File: config.mk
export PLATFORM = asap7
export DESIGN_NAME = phase_sequencer
export DESIGN_NICKNAME = d
export VERILOG_FILES = /design/src/rtl/phase_sequencer.sv
export SDC_FILE = /design/constraint.sdc
export NUM_CORES = 1
export LEC_CHECK = 0
export BUFFER_PORTS_ARGS = -buffer_cell BUFx2_ASAP7_75t_R
export CORE_MARGIN = 3
export CORE_UTILIZATION = 47
export CORNER = BC
export DETAILED_ROUTE_END_ITERATION = 10
export PLACE_DENSITY = 0.77
export SLEW_MARGIN = 20
export SYNTH_ARGS = -nofsm -noshare
export SYNTH_HDL_FRONTEND = slang
export SYNTH_SLANG_ARGS = --single-unit
export TNS_END_PERCENT = 30
File: constraint.sdc
# times in ps, capacitances in fF
create_clock -name clock -period 299 [get_ports clock]
set_clock_uncertainty 5 [all_clocks]
set_input_delay 59.8 -clock clock [delete_from_list [all_inputs] [get_ports clock]]
set_output_delay 59.8 -clock clock [all_outputs]
set_load 1 [all_outputs]
File: src/rtl/phase_sequencer.sv
// phase_sequencer: produces the one-hot phase code (IF/DE/EX/WB) for the
// combinational controller. It provides run/stop/single-step console control,
// memory wait-state stalling with a timeout in IF and WB, and a count of
// retired instructions.
// Optional feature macro: PHASE_SEQ_BRKPT_EN enables halting on a PC
// breakpoint at the WB->IF boundary. When it is undefined, pc, brk_addr and
// brk_en are ignored and brk_hit is tied to 0.
//
// Memory handshake: mem_access acts as the request (valid) and mem_ready as
// the completion (ready). An access completes in any cycle where both are 1.
// A phase with mem_access=0 never waits. A phase with mem_access=1 and
// mem_ready=0 holds, and each held cycle counts toward the timeout.
module phase_sequencer #(
    parameter int CNT_W   = 32,
    parameter int TMO_MAX = 15
) (
    input  logic             clock,
    input  logic             reset,
    input  logic             run_req,
    input  logic             stop_req,
    input  logic             step_req,
    input  logic             mem_access,
    input  logic             mem_ready,
    input  logic [31:0]      pc,
    input  logic [31:0]      brk_addr,
    input  logic             brk_en,
    output logic [3:0]       cstate,
    output logic             running,
    output logic             bus_err,
    output logic             brk_hit,
    output logic [CNT_W-1:0] instr_cnt
);

    typedef enum logic [2:0] {
        S_HALT = 3'd0,
        S_IF   = 3'd1,
        S_DE   = 3'd2,
        S_EX   = 3'd3,
        S_WB   = 3'd4
    } state_t;

    localparam logic [7:0] TMO_CNT = 8'(TMO_MAX);

    state_t     state;
    logic       continuous;
    logic       stop_pend;
    logic [7:0] stall_cnt;

    logic mem_phase;
    logic stalled;
    logic timeout;
    logic start;
    logic stop_now;
    logic wb_done;
    logic brk_match;

    // Phase code for a given state; HALT maps to all zeros.
    function automatic logic [3:0] phase_code(input state_t s);
        case (s)
            S_IF:    phase_code = 4'b0001;
            S_DE:    phase_code = 4'b0010;
            S_EX:    phase_code = 4'b0100;
            S_WB:    phase_code = 4'b1000;
            default: phase_code = 4'b0000;
        endcase
    endfunction

    // Only IF and WB perform memory accesses that can be held by wait states.
    assign mem_phase = (state == S_IF) || (state == S_WB);
    assign stalled   = mem_phase && mem_access && !mem_ready;
    // Timeout fires only after TMO_MAX held cycles AND memory still not ready.
    assign timeout   = stalled && (stall_cnt == TMO_CNT);
    // Stop beats run and step; run beats step (continuous flag follows run_req).
    assign start     = (state == S_HALT) && !stop_req && (run_req || step_req);
    // A stop raised in the WB exit cycle itself still halts at that boundary.
    assign stop_now  = stop_pend || stop_req;
    assign wb_done   = (state == S_WB) && !stalled;

`ifdef PHASE_SEQ_BRKPT_EN
    // pc already holds the next PC at the WB exit, so compare it directly.
    assign brk_match = brk_en && (pc == brk_addr);

    // Sticky breakpoint flag: set when a WB->IF transition is diverted to HALT,
    // cleared when execution restarts from HALT.
    always_ff @(posedge clock or negedge reset) begin
        if (!reset) begin
            brk_hit <= 1'b0;
        end else if (start) begin
            brk_hit <= 1'b0;
        end else if (wb_done && continuous && !stop_now && brk_match) begin
            brk_hit <= 1'b1;
        end
    end
`else
    logic unused_brk;
    assign unused_brk = ^{pc, brk_addr, brk_en};
    assign brk_match  = 1'b0;
    assign brk_hit    = 1'b0;
`endif

    // Phase FSM with registered phase code, run control, stall timer and counter.
    always_ff @(posedge clock or negedge reset) begin
        if (!reset) begin
            state      <= S_HALT;
            cstate     <= 4'b0000;
            running    <= 1'b0;
            continuous <= 1'b0;
            stop_pend  <= 1'b0;
            bus_err    <= 1'b0;
            stall_cnt  <= 8'd0;
            instr_cnt  <= '0;
        end else begin
            // Record a stop request while executing; HALT entries below clear it.
            if (stop_req && (state != S_HALT)) begin
                stop_pend <= 1'b1;
            end

            case (state)
                S_HALT: begin
                    if (start) begin
                        state      <= S_IF;
                        cstate     <= phase_code(S_IF);
                        running    <= 1'b1;
                        continuous <= run_req;
                        bus_err    <= 1'b0;
                        stall_cnt  <= 8'd0;
                    end
                end

                S_IF: begin
                    if (timeout) begin
                        state     <= S_HALT;
                        cstate    <= phase_code(S_HALT);
                        running   <= 1'b0;
                        bus_err   <= 1'b1;
                        stop_pend <= 1'b0;
                        stall_cnt <= 8'd0;
                    end else if (stalled) begin
                        stall_cnt <= stall_cnt + 8'd1;
                    end else begin
                        state     <= S_DE;
                        cstate    <= phase_code(S_DE);
                        stall_cnt <= 8'd0;
                    end
                end

                S_DE: begin
                    state     <= S_EX;
                    cstate    <= phase_code(S_EX);
                    stall_cnt <= 8'd0;
                end

                S_EX: begin
                    state     <= S_WB;
                    cstate    <= phase_code(S_WB);
                    stall_cnt <= 8'd0;
                end

                S_WB: begin
                    if (timeout) begin
                        state     <= S_HALT;
                        cstate    <= phase_code(S_HALT);
                        running   <= 1'b0;
                        bus_err   <= 1'b1;
                        stop_pend <= 1'b0;
                        stall_cnt <= 8'd0;
                    end else if (stalled) begin
                        stall_cnt <= stall_cnt + 8'd1;
                    end else begin
                        instr_cnt <= instr_cnt + CNT_W'(1);
                        stall_cnt <= 8'd0;
                        if (continuous && !stop_now && !brk_match) begin
                            state  <= S_IF;
                            cstate <= phase_code(S_IF);
                        end else begin
                            state     <= S_HALT;
                            cstate    <= phase_code(S_HALT);
                            running   <= 1'b0;
                            stop_pend <= 1'b0;
                        end
                    end
                end

                default: begin
                    state     <= S_HALT;
                    cstate    <= phase_code(S_HALT);
                    running   <= 1'b0;
                    stop_pend <= 1'b0;
                    stall_cnt <= 8'd0;
                end
            endcase
        end
    end

endmodule
Yosys cells after proc, flatten, opt, wreduce, memory -nomap -nowiden
Index checks and enable logic that the tools add are counted.
- add/sub/neg operators: 2
- reduce and logical (&&, ||, !) cells: 24
- equality and inequality tests: 11
- bitwise operators: 3
- multiplexer cells: 33
- operators with widths (cell ; count):
    $add 32x1->32 const B ; 1
    $mux 8 ; 3
    $mux 4 ; 5
    $pmux 4 s5 ; 1
    $pmux 8 s2 ; 1
    $mux 3 ; 5
    $pmux 3 s5 ; 1
    $mux 1 ; 14
    $ne 3x3->1 const B ; 3
    $reduce_and 3->1 ; 3
    $add 8x1->8 const B ; 1
    $eq 8x4->1 const B ; 1
    $logic_and 1x1->1 ; 7
    $eq 3x2->1 const B ; 2
    $reduce_and 5->1 ; 1
    $ne 2x2->1 const B ; 2
    $pmux 1 s4 ; 1
    $reduce_or 2->1 ; 2
    $eq 3x1->1 const B ; 1
    $eq 3x3->1 const B ; 1
    $logic_not 1->1 ; 3
    $logic_not 3->1 ; 1
    $logic_or 1x1->1 ; 3
    $not 1->1 ; 3
    7 further kinds ; 7
- register bits after elaboration: 51
- output and inout port bits: 39
- input bits: 72

Longest topological paths before layout
Gate-level depths: netlist of run 1.
- depth in word-level cells: 7
- mapped depth: 8

Least setup slack after synthesis of run 1
No wires, ideal clock.
- path kind: register to register
- start: register instr_cnt[11]
- end: register instr_cnt[26]
- data required time: 278.8 ps
- slack: 62.3 ps
- stages on the path, launching flop included: 7
- arrival time: 216.5 ps
- setup time: 15.2 ps
- path buffers: 0
- cells stage by stage: DFFASRHQNx1 OR4x1 OR4x1 OR4x1 OR4x1 OR5x1 XNOR2x1
- longest elaborated chain between the ends: 1
- ends and longest elaborated chain (element ; RTL line ; RTL):
    start: declaration ; 31 ; output logic [CNT_W-1:0] instr_cnt
    start signal: assignment ; 170 ; instr_cnt <= instr_cnt + CNT_W'(1);
    $add 32x1->32 ; 170 ;
Every way passes these cells.
A chain may end at the register's enable or synchronous reset.

Final worst setup path of run 1
Ends and elaborated chain as after synthesis.

==> results of run 1 <==
==> worst max path at each step <==
stage                               end  slack (ps)
final                     instr_cnt[26]          41
after global routing      instr_cnt[26]          33
after CTS                 instr_cnt[26]          41
after detailed placement  instr_cnt[26]          47
after global placement    instr_cnt[26]          49
after floorplan           instr_cnt[26]          62
==> cell usage in the layout (no fill, tap or decap) <==
cell          n
INVx4         1
INVx1        48
OR3x2         2
AO21x1       10
OR5x1         5
NOR2x1       10
INVx2         1
OR3x4         1
OR4x2         1
INVx3         1
AND3x1        4
OR2x2         9
OA22x2        1
BUFx3         2
OR3x1        17
AND2x2        8
OA21x2        8
AO32x1        5
XNOR2x2      28
AOI22x1       1
TIEHIx1      50
BUFx12        2
OAI21x1       8
DFFASRHQNx1  50
XNOR2x1       4
NAND2x1       7
TIELOx1       1
BUFx2        49
AND4x1        2
XOR2x2        1
OR4x1        19
==> where the power goes <==
group / internal [W] / leakage, nW / switching (W) / total (W)
clock network: 0.0000704 / 0.723 / 0.0000799 / 0.000150
registers: 0.000297 / 5.85 / 0.0000674 / 0.000364
logic: 0.000198 / 16.8 / 0.000165 / 0.000363
==> sequential cells by signal (all words and copies together) (netlist names) <==
signal and cells:
running 1, stall_cnt 8, continuous 1, instr_cnt 32, state 3, bus_err 1, stop_pend 1, cstate 3
==> final cells by class <==
class / instances / area, sq um / share of cell area
timing repair buffer: 46 / 3.383 / 0.07286
tap: 64 / 1.866 / 0.04020
clock buffer: 7 / 0.8311 / 0.01790
clock inverter: 1 / 0.07290 / 0.001570
tie: 51 / 2.231 / 0.04805
multi-input combinational: 151 / 16.84 / 0.3628
inverter: 50 / 2.245 / 0.04837
sequential: 50 / 18.95 / 0.4083
==> synth_stat cells, types with 2 or more instances <==
cell	instances	area [sq um]
INVx1	48	2.100
OR4x1	19	1.939
OAI21x1	8	0.9331
BUFx6f	2	0.2916
AO32x1	5	0.5832
OR3x2	2	0.2041
NAND2x1	7	0.6124
OA21x2	8	0.8165
AND2x2	8	0.6998
OR5x1	5	0.5832
XNOR2x1	4	0.6998
AO21x1	10	0.8748
OR3x1	17	1.487
XNOR2x2	28	4.491
DFFASRHQNx1	50	18.95
OR2x2	9	0.7873
AND4x1	2	0.2041
NOR2x1	10	0.8748
BUFx2	2	0.1458
AND3x1	4	0.3499
==> worst max-delay path, delay by kind of cell, from the launching register on <==
family	cells	cell delay [ps]
flip-flops	1	60
AND/OR/NAND/NOR	5	166
XOR/XNOR	1	11
==> cell families after synthesis <==
kind of cell | synth area share
xor+xnor | 0.1384
flops | 0.4904
simple gates | 0.2067
compound gates | 0.09053
other cells | 0.002263
buf+inv | 0.07167
==> per-stage QoR <==
step                      instances  cell area [sq um]
after floorplan                 307              40.79
after global placement          412              45.52
after detailed placement        412              45.52
after CTS                       420              46.42
after global routing            420              46.42
final                           420              46.42
==> routing by layer <==
layer,vias to the layer above,routed length (microns)
M7,-,0
M6,0,0
M5,0,20
M4,23,114
M3,147,339
M2,1437,263
M1,981,-
==> impl_metrics.py, run 1 <==
metrics = {
    "hold_path": {
        "hp-start": "run_req",
        "min_path_type": "in -> reg",
        "hold_end": "continuous",
        "holdPathStages": 2,
    },
    "synth": {
        "syn-instance-count": 258,
        "async_flop_share": 1.000,
        "yosysWarnings": 1,
        "ys_seq_area_frac": 0.4904,
        "ys.flop_type": "DFFASRHQNx1",
        "synth_area_sq_um": 38.65,
        "avgSynthCellArea_sq_um": 0.1498,
        "yosysUniqueCellTypes": 30,
        "synth_seq_cells": 50,
    },
    "cells_and_area": {
        "syn_to_final_growth_pct": 20.10,
        "fin_util": 0.5958,
        "nNetsFinal": 427,
        "fill_cells": 427,
        "drive_gt1_frac": 0.3230,
        "diodes": 0,
    },
    "placement": {
        "pre_cts_slack_ps": 47.15,
        "gp_congestion": 0.5359,
        "dpl.hpwl_microns": 590.7,
        "port_buffers": 44,
    },
    "floorplanning": {
        "die_w_microns": 15.07,
        "dieArea_sq_um": 227.0,
        "rows": 32,
        "initial_core_util": 0.4961,
        "coreArea_sq_um": 77.92,
        "ios": 111,
        "die_y_microns": 15.07,
    },
    "worst_setup_path": {
        "worstPathMaxFanout": 6,
        "crit_start": "instr_cnt[11]",
        "worstPathCellList": "OR4x1 -> OR4x1 -> OR4x1 -> OR4x1 -> OR5x1 -> XNOR2x1",
        "slowest_stage": "DFFASRHQNx1",
        "cpPeakStageDelay_ps": 60,
        "r2r_cells": 6,
        "start_kind": "flop",
        "cp.arrival_ps": 282,
        "rr_startpoint": "instr_cnt[11]",
        "r2r_end": "instr_cnt[26]",
        "worstPathRequired_ps": 322,
        "critical_path_class": "reg -> reg",
        "cp-end-kind": "flop",
        "rrSetupSlack_ps": 41,
        "worst_path_most_repeated_cell": "OR4x1",
    },
    "grt": {
        "gr-usage-m3": 0.07276,
        "grt-busiest-layer": "M2",
        "grt_usage": 0.03929,
        "m2_usage": 0.08034,
        "grt_pass1_wl_microns": 1161,
        "grt_overflow_total": 0,
        "grt_max_degree": 51,
        "grtUsagem4": 0.03104,
        "grt_pass1_vias": 2370,
    },
    "route": {
        "vias": 2588,
        "ant_nets": 0,
        "drc_errors": 0,
        "viasPerCell": 6.162,
        "dr.pass1.iters": 4,
        "wl_per_cell_microns": 1.755,
        "drt-total-wl_microns": 737,
        "first_iter_violations": 129,
    },
    "outcome": {
        "status": "complete, no violations",
    },
    "timing": {
        "setup_viol": 0,
        "final.setup.tns_ps": 0,
        "slew_headroom": 0.4865,
        "min_period_ps": 258.3,
        "setup_slack_ps": 40.71,
        "rsz0062_at_grt": "false",
        "hold_viol": 0,
        "hold_ws_ps": 26.18,
        "worst_slew_pin_slew_ps": 164.3,
        "max_freq_mhz": 3872,
        "fin_crit_sh": 0.8638,
        "final_max_slew_viol_count": 0,
    },
    "clocking": {
        "clock-root-buffer": "BUFx2",
        "numCtsBuffers": 5,
        "postCtsSetupBuffers": 0,
        "clk_pin_slew_ps": 33,
        "cts_max_level": 2,
        "cts_resized": 0,
        "cts_tree": "done",
        "cts_max_path_buffers": 2,
        "hold_buffers": 0,
        "insertion_delay_ps": 42,
        "clkSinkCount": 50,
    },
    "power": {
        "total_power_w": 0.0008779,
        "vdd_drop_max_uv": 4620,
        "powerDensity_nw_per_um2": 18910,
        "p_leak_nw": 23.32,
    },
    "job": {
        "drv_cap": 0,
    },
}
No activity file was read; power rests on OpenSTA's default activity.
==> run 2: changes to the inputs <==
--- a/config.mk
+++ b/config.mk
@@ -6,10 +6,10 @@
 export NUM_CORES = 1
 export LEC_CHECK = 0
-export BUFFER_PORTS_ARGS = -buffer_cell BUFx2_ASAP7_75t_R
+export BUFFER_PORTS_ARGS = -buffer_cell BUFx4_ASAP7_75t_R
 export CORE_MARGIN = 3
-export CORE_UTILIZATION = 47
+export CORE_UTILIZATION = 40
 export CORNER = BC
 export DETAILED_ROUTE_END_ITERATION = 10
-export PLACE_DENSITY = 0.77
+export PLACE_DENSITY = 0.67
 export SLEW_MARGIN = 20
 export SYNTH_ARGS = -nofsm -noshare
--- a/constraint.sdc
+++ b/constraint.sdc
@@ -4,3 +4,3 @@
 set_input_delay 59.8 -clock clock [delete_from_list [all_inputs] [get_ports clock]]
 set_output_delay 59.8 -clock clock [all_outputs]
-set_load 1 [all_outputs]
+set_load 2 [all_outputs]
==> impl_metrics.py, run 2 (same netlist as run 1, synthesis figures left out) <==
metrics = {
    "floorplanning": {
        "rows": 35,
        "ios": 111,
        "initial_core_util": 0.4185,
        "die_w_microns": 15.83,
        "coreArea_sq_um": 92.36,
        "dieArea_sq_um": 250.6,
        "die_y_microns": 15.83,
    },
    "worst_setup_path": {
        "cp.arrival_ps": 282,
        "worstPathMaxFanout": 6,
        "cp-end-kind": "flop",
        "rrSetupSlack_ps": 42,
        "worst_path_most_repeated_cell": "OR4x1",
        "worstPathCellList": "INVx2 -> OR3x2 -> OR3x1 -> OR4x1 -> OR4x1 -> XNOR2x2",
        "start_kind": "flop",
        "worstPathRequired_ps": 323,
        "cpPeakStageDelay_ps": 63,
        "critical_path_class": "reg -> reg",
        "slowest_stage": "DFFASRHQNx1",
    },
    "placement": {
        "gp_congestion": 0.5033,
        "dpl.hpwl_microns": 595.6,
        "port_buffers": 44,
    },
    "cells_and_area": {
        "regMostFlops": "instr_cnt",
        "fill_cells": 503,
        "diodes": 0,
        "drive_gt1_frac": 0.3230,
        "reg.largest.list": "instr_cnt: 32 flops, stall_cnt: 8 flops",
        "final_cell_mix": "DFFASRHQNx1, TIEHIx1, INVx1, BUFx4, XNOR2x2",
        "nNetsFinal": 427,
        "largest_reg_flops": 32,
        "syn_to_final_growth_pct": 23.73,
    },
    "clocking": {
        "cts_max_level": 2,
        "hold_buffers": 0,
        "cts_max_path_buffers": 2,
        "clk_pin_slew_ps": 33,
        "cts_tree": "done",
        "postCtsSetupBuffers": 0,
        "numCtsBuffers": 5,
        "clock-root-buffer": "BUFx2",
        "cts_resized": 0,
        "clkSinkCount": 50,
        "insertion_delay_ps": 42,
    },
    "route": {
        "ant_nets": 0,
        "viasPerCell": 5.958,
        "drc_errors": 0,
        "dr.pass1.iters": 3,
        "wl_per_cell_microns": 1.775,
        "first_iter_violations": 74,
        "drt-total-wl_microns": 756,
        "vias": 2538,
    },
    "timing": {
        "slew_headroom": 0.6579,
        "final.setup.tns_ps": 0,
        "hold_viol": 0,
        "setup_viol": 0,
        "min_period_ps": 257.4,
        "rsz0062_at_grt": "false",
        "worst_slew_pin_slew_ps": 109.5,
        "max_freq_mhz": 3884,
        "fin_crit_sh": 0.8610,
        "final_max_slew_viol_count": 0,
    },
    "grt": {
        "grt_usage": 0.03694,
        "grt_overflow_total": 0,
        "grt_pass1_wl_microns": 1207,
        "grt_max_degree": 51,
        "grt_pass1_vias": 2412,
    },
    "hold_path": {
        "min_path_type": "in -> async",
    },
    "power": {
        "p_leak_nw": 25.11,
        "total_power_w": 0.0009140,
        "powerDensity_nw_per_um2": 19110,
        "vdd_drop_max_uv": 5465,
    },
    "outcome": {
        "status": "complete, no violations",
    },
    "job": {
        "drv_cap": 0,
    },
}
-- run 2: critical path, delay by kind of cell, from the launching register on --
kind | cells | cell delay (ps)
and+or+nand+nor | 4 | 137
DFF | 1 | 63
xor gates and xnor gates | 1 | 21
buffers and inverters | 1 | 15
-- run 2: per-stage QoR --
stage	cell area [sq um]	hold slack [ps]	setup slack, ps	instances	util
after floorplan	40.79	31.90	62.21	307	-
after global placement	46.98	33.18	49.64	418	0.5086
after detailed placement	46.98	33.99	48.39	418	0.5086
after CTS	47.82	25.25	43.37	426	0.5178
after global routing	47.82	22.66	36.81	426	0.5178
final	47.82	19.86	41.56	426	0.5178
-- run 2: final cells by class --
type | count | area (sq um) | share of cell area
sequential | 50 | 18.95 | 0.3963
multi-input combinational | 151 | 16.84 | 0.3521
timing repair buffer | 46 | 4.666 | 0.09756
inverter | 50 | 2.245 | 0.04695
tie | 51 | 2.231 | 0.04665
tap | 70 | 2.041 | 0.04268
clock buffer | 8 | 0.8456 | 0.01768
-- run 2: path summary, 6_finish.rpt --
path | from | to | cells after the start
setup / recovery | state[1] | instr_cnt[20] | 6
hold / removal | reset | state[1] | 1
setup reg to reg | state[1] | instr_cnt[20] | 6
hold reg to reg | running | running | 1
max in group asynchronous | reset | instr_cnt[8] | 1
min in group clock | run_req | continuous | 2
-- run 2: layer usage --
metal  up-vias  GRT usage  routed length, microns
M3         125    0.07075                     354
M7           -          0                       0
M4          25    0.02177                      88
M5           0   0.009133                      22
M2        1408    0.07860                     290
M6           0          0                       0
M1         980          -                       -
-- run 2: power breakdown --
part	leakage, nW	total [W]	switching [W]	internal, W
clock network	0.641	0.000142	0.0000768	0.0000649
logic	18.6	0.000408	0.000181	0.000227
registers	5.85	0.000364	0.0000679	0.000297
total	25.1	0.000914	0.000326	0.000588
==> run 3: changes to the inputs <==
Settings changed: CORE_MARGIN 3 to 1.5, PLACE_DENSITY 0.67 to 0.7.
Clock period 299 ps to 233 ps, I/O delays scaled along.
==> impl_metrics.py, run 3 (same netlist as run 1, synthesis figures left out) <==
metrics = {
    "clocking": {
        "postCtsSetupBuffers": 0,
        "clkSinkCount": 50,
        "clk_pin_slew_ps": 33,
        "insertion_delay_ps": 43,
        "cts_tree": "done",
        "cts_max_path_buffers": 2,
        "numCtsBuffers": 5,
        "cts_max_level": 2,
        "clock-root-buffer": "BUFx2",
        "hold_buffers": 0,
        "cts_resized": 0,
    },
    "grt": {
        "grt_pass1_vias": 2504,
        "grt_max_degree": 51,
        "grt_usage": 0.05320,
        "grt_overflow_total": 0,
        "grt_pass1_wl_microns": 1149,
    },
    "power": {
        "total_power_w": 0.001187,
        "p_int_w": 0.0007549,
        "p_leak_nw": 27.04,
        "vdd_drop_max_uv": 6801,
        "swShare": 0.3638,
        "p_comb_frac": 0.517,
        "powerDensity_nw_per_um2": 23960,
        "p_switching_w": 0.0004317,
        "power_frac_clock": 0.118,
        "seqPwrFrac": 0.365,
    },
    "timing": {
        "worst_slew_pin_slew_ps": 110.3,
        "fin_crit_sh": 1.016,
        "slew_headroom": 0.6554,
        "rsz0062_at_grt": "true",
        "setup_slack_ps": -3.767,
        "setup_viol": 4,
        "hold_viol": 0,
        "min_period_ps": 236.8,
        "max_freq_mhz": 4224,
        "final_max_slew_viol_count": 0,
    },
    "route": {
        "viasPerCell": 5.962,
        "first_iter_violations": 59,
        "dr.pass1.iters": 2,
        "drt-total-wl_microns": 705,
        "drc_errors": 0,
        "vias": 2671,
        "wl_per_cell_microns": 1.574,
        "ant_nets": 0,
    },
    "worst_setup_path": {
        "worstPathMaxFanout": 5,
        "start_kind": "flop",
        "worst_path_most_repeated_cell": "OR4x1",
        "rr_startpoint": "instr_cnt[10]",
        "cpPeakStageDelay_ps": 51,
        "cp-end-kind": "flop",
        "worstPathCellList": "OR4x1 -> OR4x1 -> OR4x1 -> OR4x1 -> OR5x1 -> XNOR2x1",
        "cp.arrival_ps": 259,
        "crit_start": "instr_cnt[10]",
        "slowest_stage": "DFFASRHQNx1",
        "critical_path_class": "reg -> reg",
        "worstPathRequired_ps": 255,
        "rrSetupSlack_ps": -4,
    },
    "hold_path": {
        "min_path_type": "in -> async",
    },
    "outcome": {
        "violations": "negative setup slack",
        "status": "finished, violations left",
    },
    "cells_and_area": {
        "reg.largest.list": "instr_cnt: 32 flops, stall_cnt: 8 flops",
        "regMostFlops": "instr_cnt",
        "fill_cells": 494,
        "drive_gt1_frac": 0.3624,
        "syn_to_final_growth_pct": 28.10,
        "fin_util": 0.5361,
        "nNetsFinal": 450,
        "largest_reg_flops": 32,
        "diodes": 0,
        "final_cell_mix": "DFFASRHQNx1, TIEHIx1, INVx1, BUFx4, XNOR2x2",
    },
    "placement": {
        "gp_congestion": 0.5524,
        "port_buffers": 44,
        "dpl.hpwl_microns": 552.2,
    },
    "floorplanning": {
        "initial_core_util": 0.4185,
        "die_y_microns": 12.83,
        "rows": 35,
        "dieArea_sq_um": 164.6,
        "ios": 111,
        "coreArea_sq_um": 92.36,
        "die_w_microns": 12.83,
    },
    "job": {
        "drv_cap": 0,
    },
}
==> run 3: metrics by stage <==
step           instances  hold WS (ps)  cell area, sq um  setup TNS [ps]  setup WS [ps]
4_1_cts              448         10.92             49.51          -5.187         -5.111
6_report             448         6.998             49.51          -10.36         -3.767
3_5_place_dp         441         34.34             48.99               0         0.9544
5_1_grt              448         11.28             49.51          -24.08         -7.876
2_1_floorplan        307         24.70             40.79          -1.337         -1.222
3_3_place_gp         441         33.09             48.99               0         0.7651
==> run 3: timing repair <==
action	CTS	global route
pin swaps	5	8
endpoints found under the hold margin	0	0
setup endpoints to repair	4	7
==> run 3: final timing paths <==
path                                 endpoint  depth (start not counted)
worst max-delay path            instr_cnt[26]                          6
worst min-delay path             stall_cnt[7]                          1
worst max register to register  instr_cnt[26]                          6
worst min register to register        running                          1
max in group asynchronous            state[0]                          1
min in group clock                 continuous                          2
==> run 3: metal layers <==
metal / GRT usage / routed length (microns) / vias up
M2: 0.1137 / 262 / 1485
M6: 0 / 0 / 0
M7: 0 / 0 / -
M1: - / - / 1026
M4: 0.02056 / 68 / 29
M5: 0.01641 / 18 / 0
M3: 0.1085 / 356 / 131
==> run 3: cell type report <==
class | count | area, sq um | share of cell area
sequential | 50 | 18.95 | 0.3828
multi-input combinational | 151 | 16.84 | 0.3401
timing repair buffer | 69 | 6.678 | 0.1349
inverter | 50 | 2.245 | 0.04535
tie | 51 | 2.231 | 0.04505
tap | 70 | 2.041 | 0.04122
clock buffer | 6 | 0.4374 | 0.008834
clock inverter | 1 | 0.08748 | 0.001767
==> run 3: critical path, delay by kind of cell (launching register included) <==
family / cells / cell delay, ps
xor gates and xnor gates: 1 / 10
DFF: 1 / 51
and+or+nand+nor: 5 / 153
==> run 3: power by group through the flow <==
stage          clock network [W]  logic [W]  registers [W]
6_report                0.000139   0.000614       0.000434
5_1_grt                 0.000150   0.000643       0.000439
4_1_cts                 0.000142   0.000618       0.000434
3_5_place_dp                   0   0.000618       0.000442
3_3_place_gp                   0   0.000612       0.000442
2_1_floorplan                  0   0.000412       0.000456
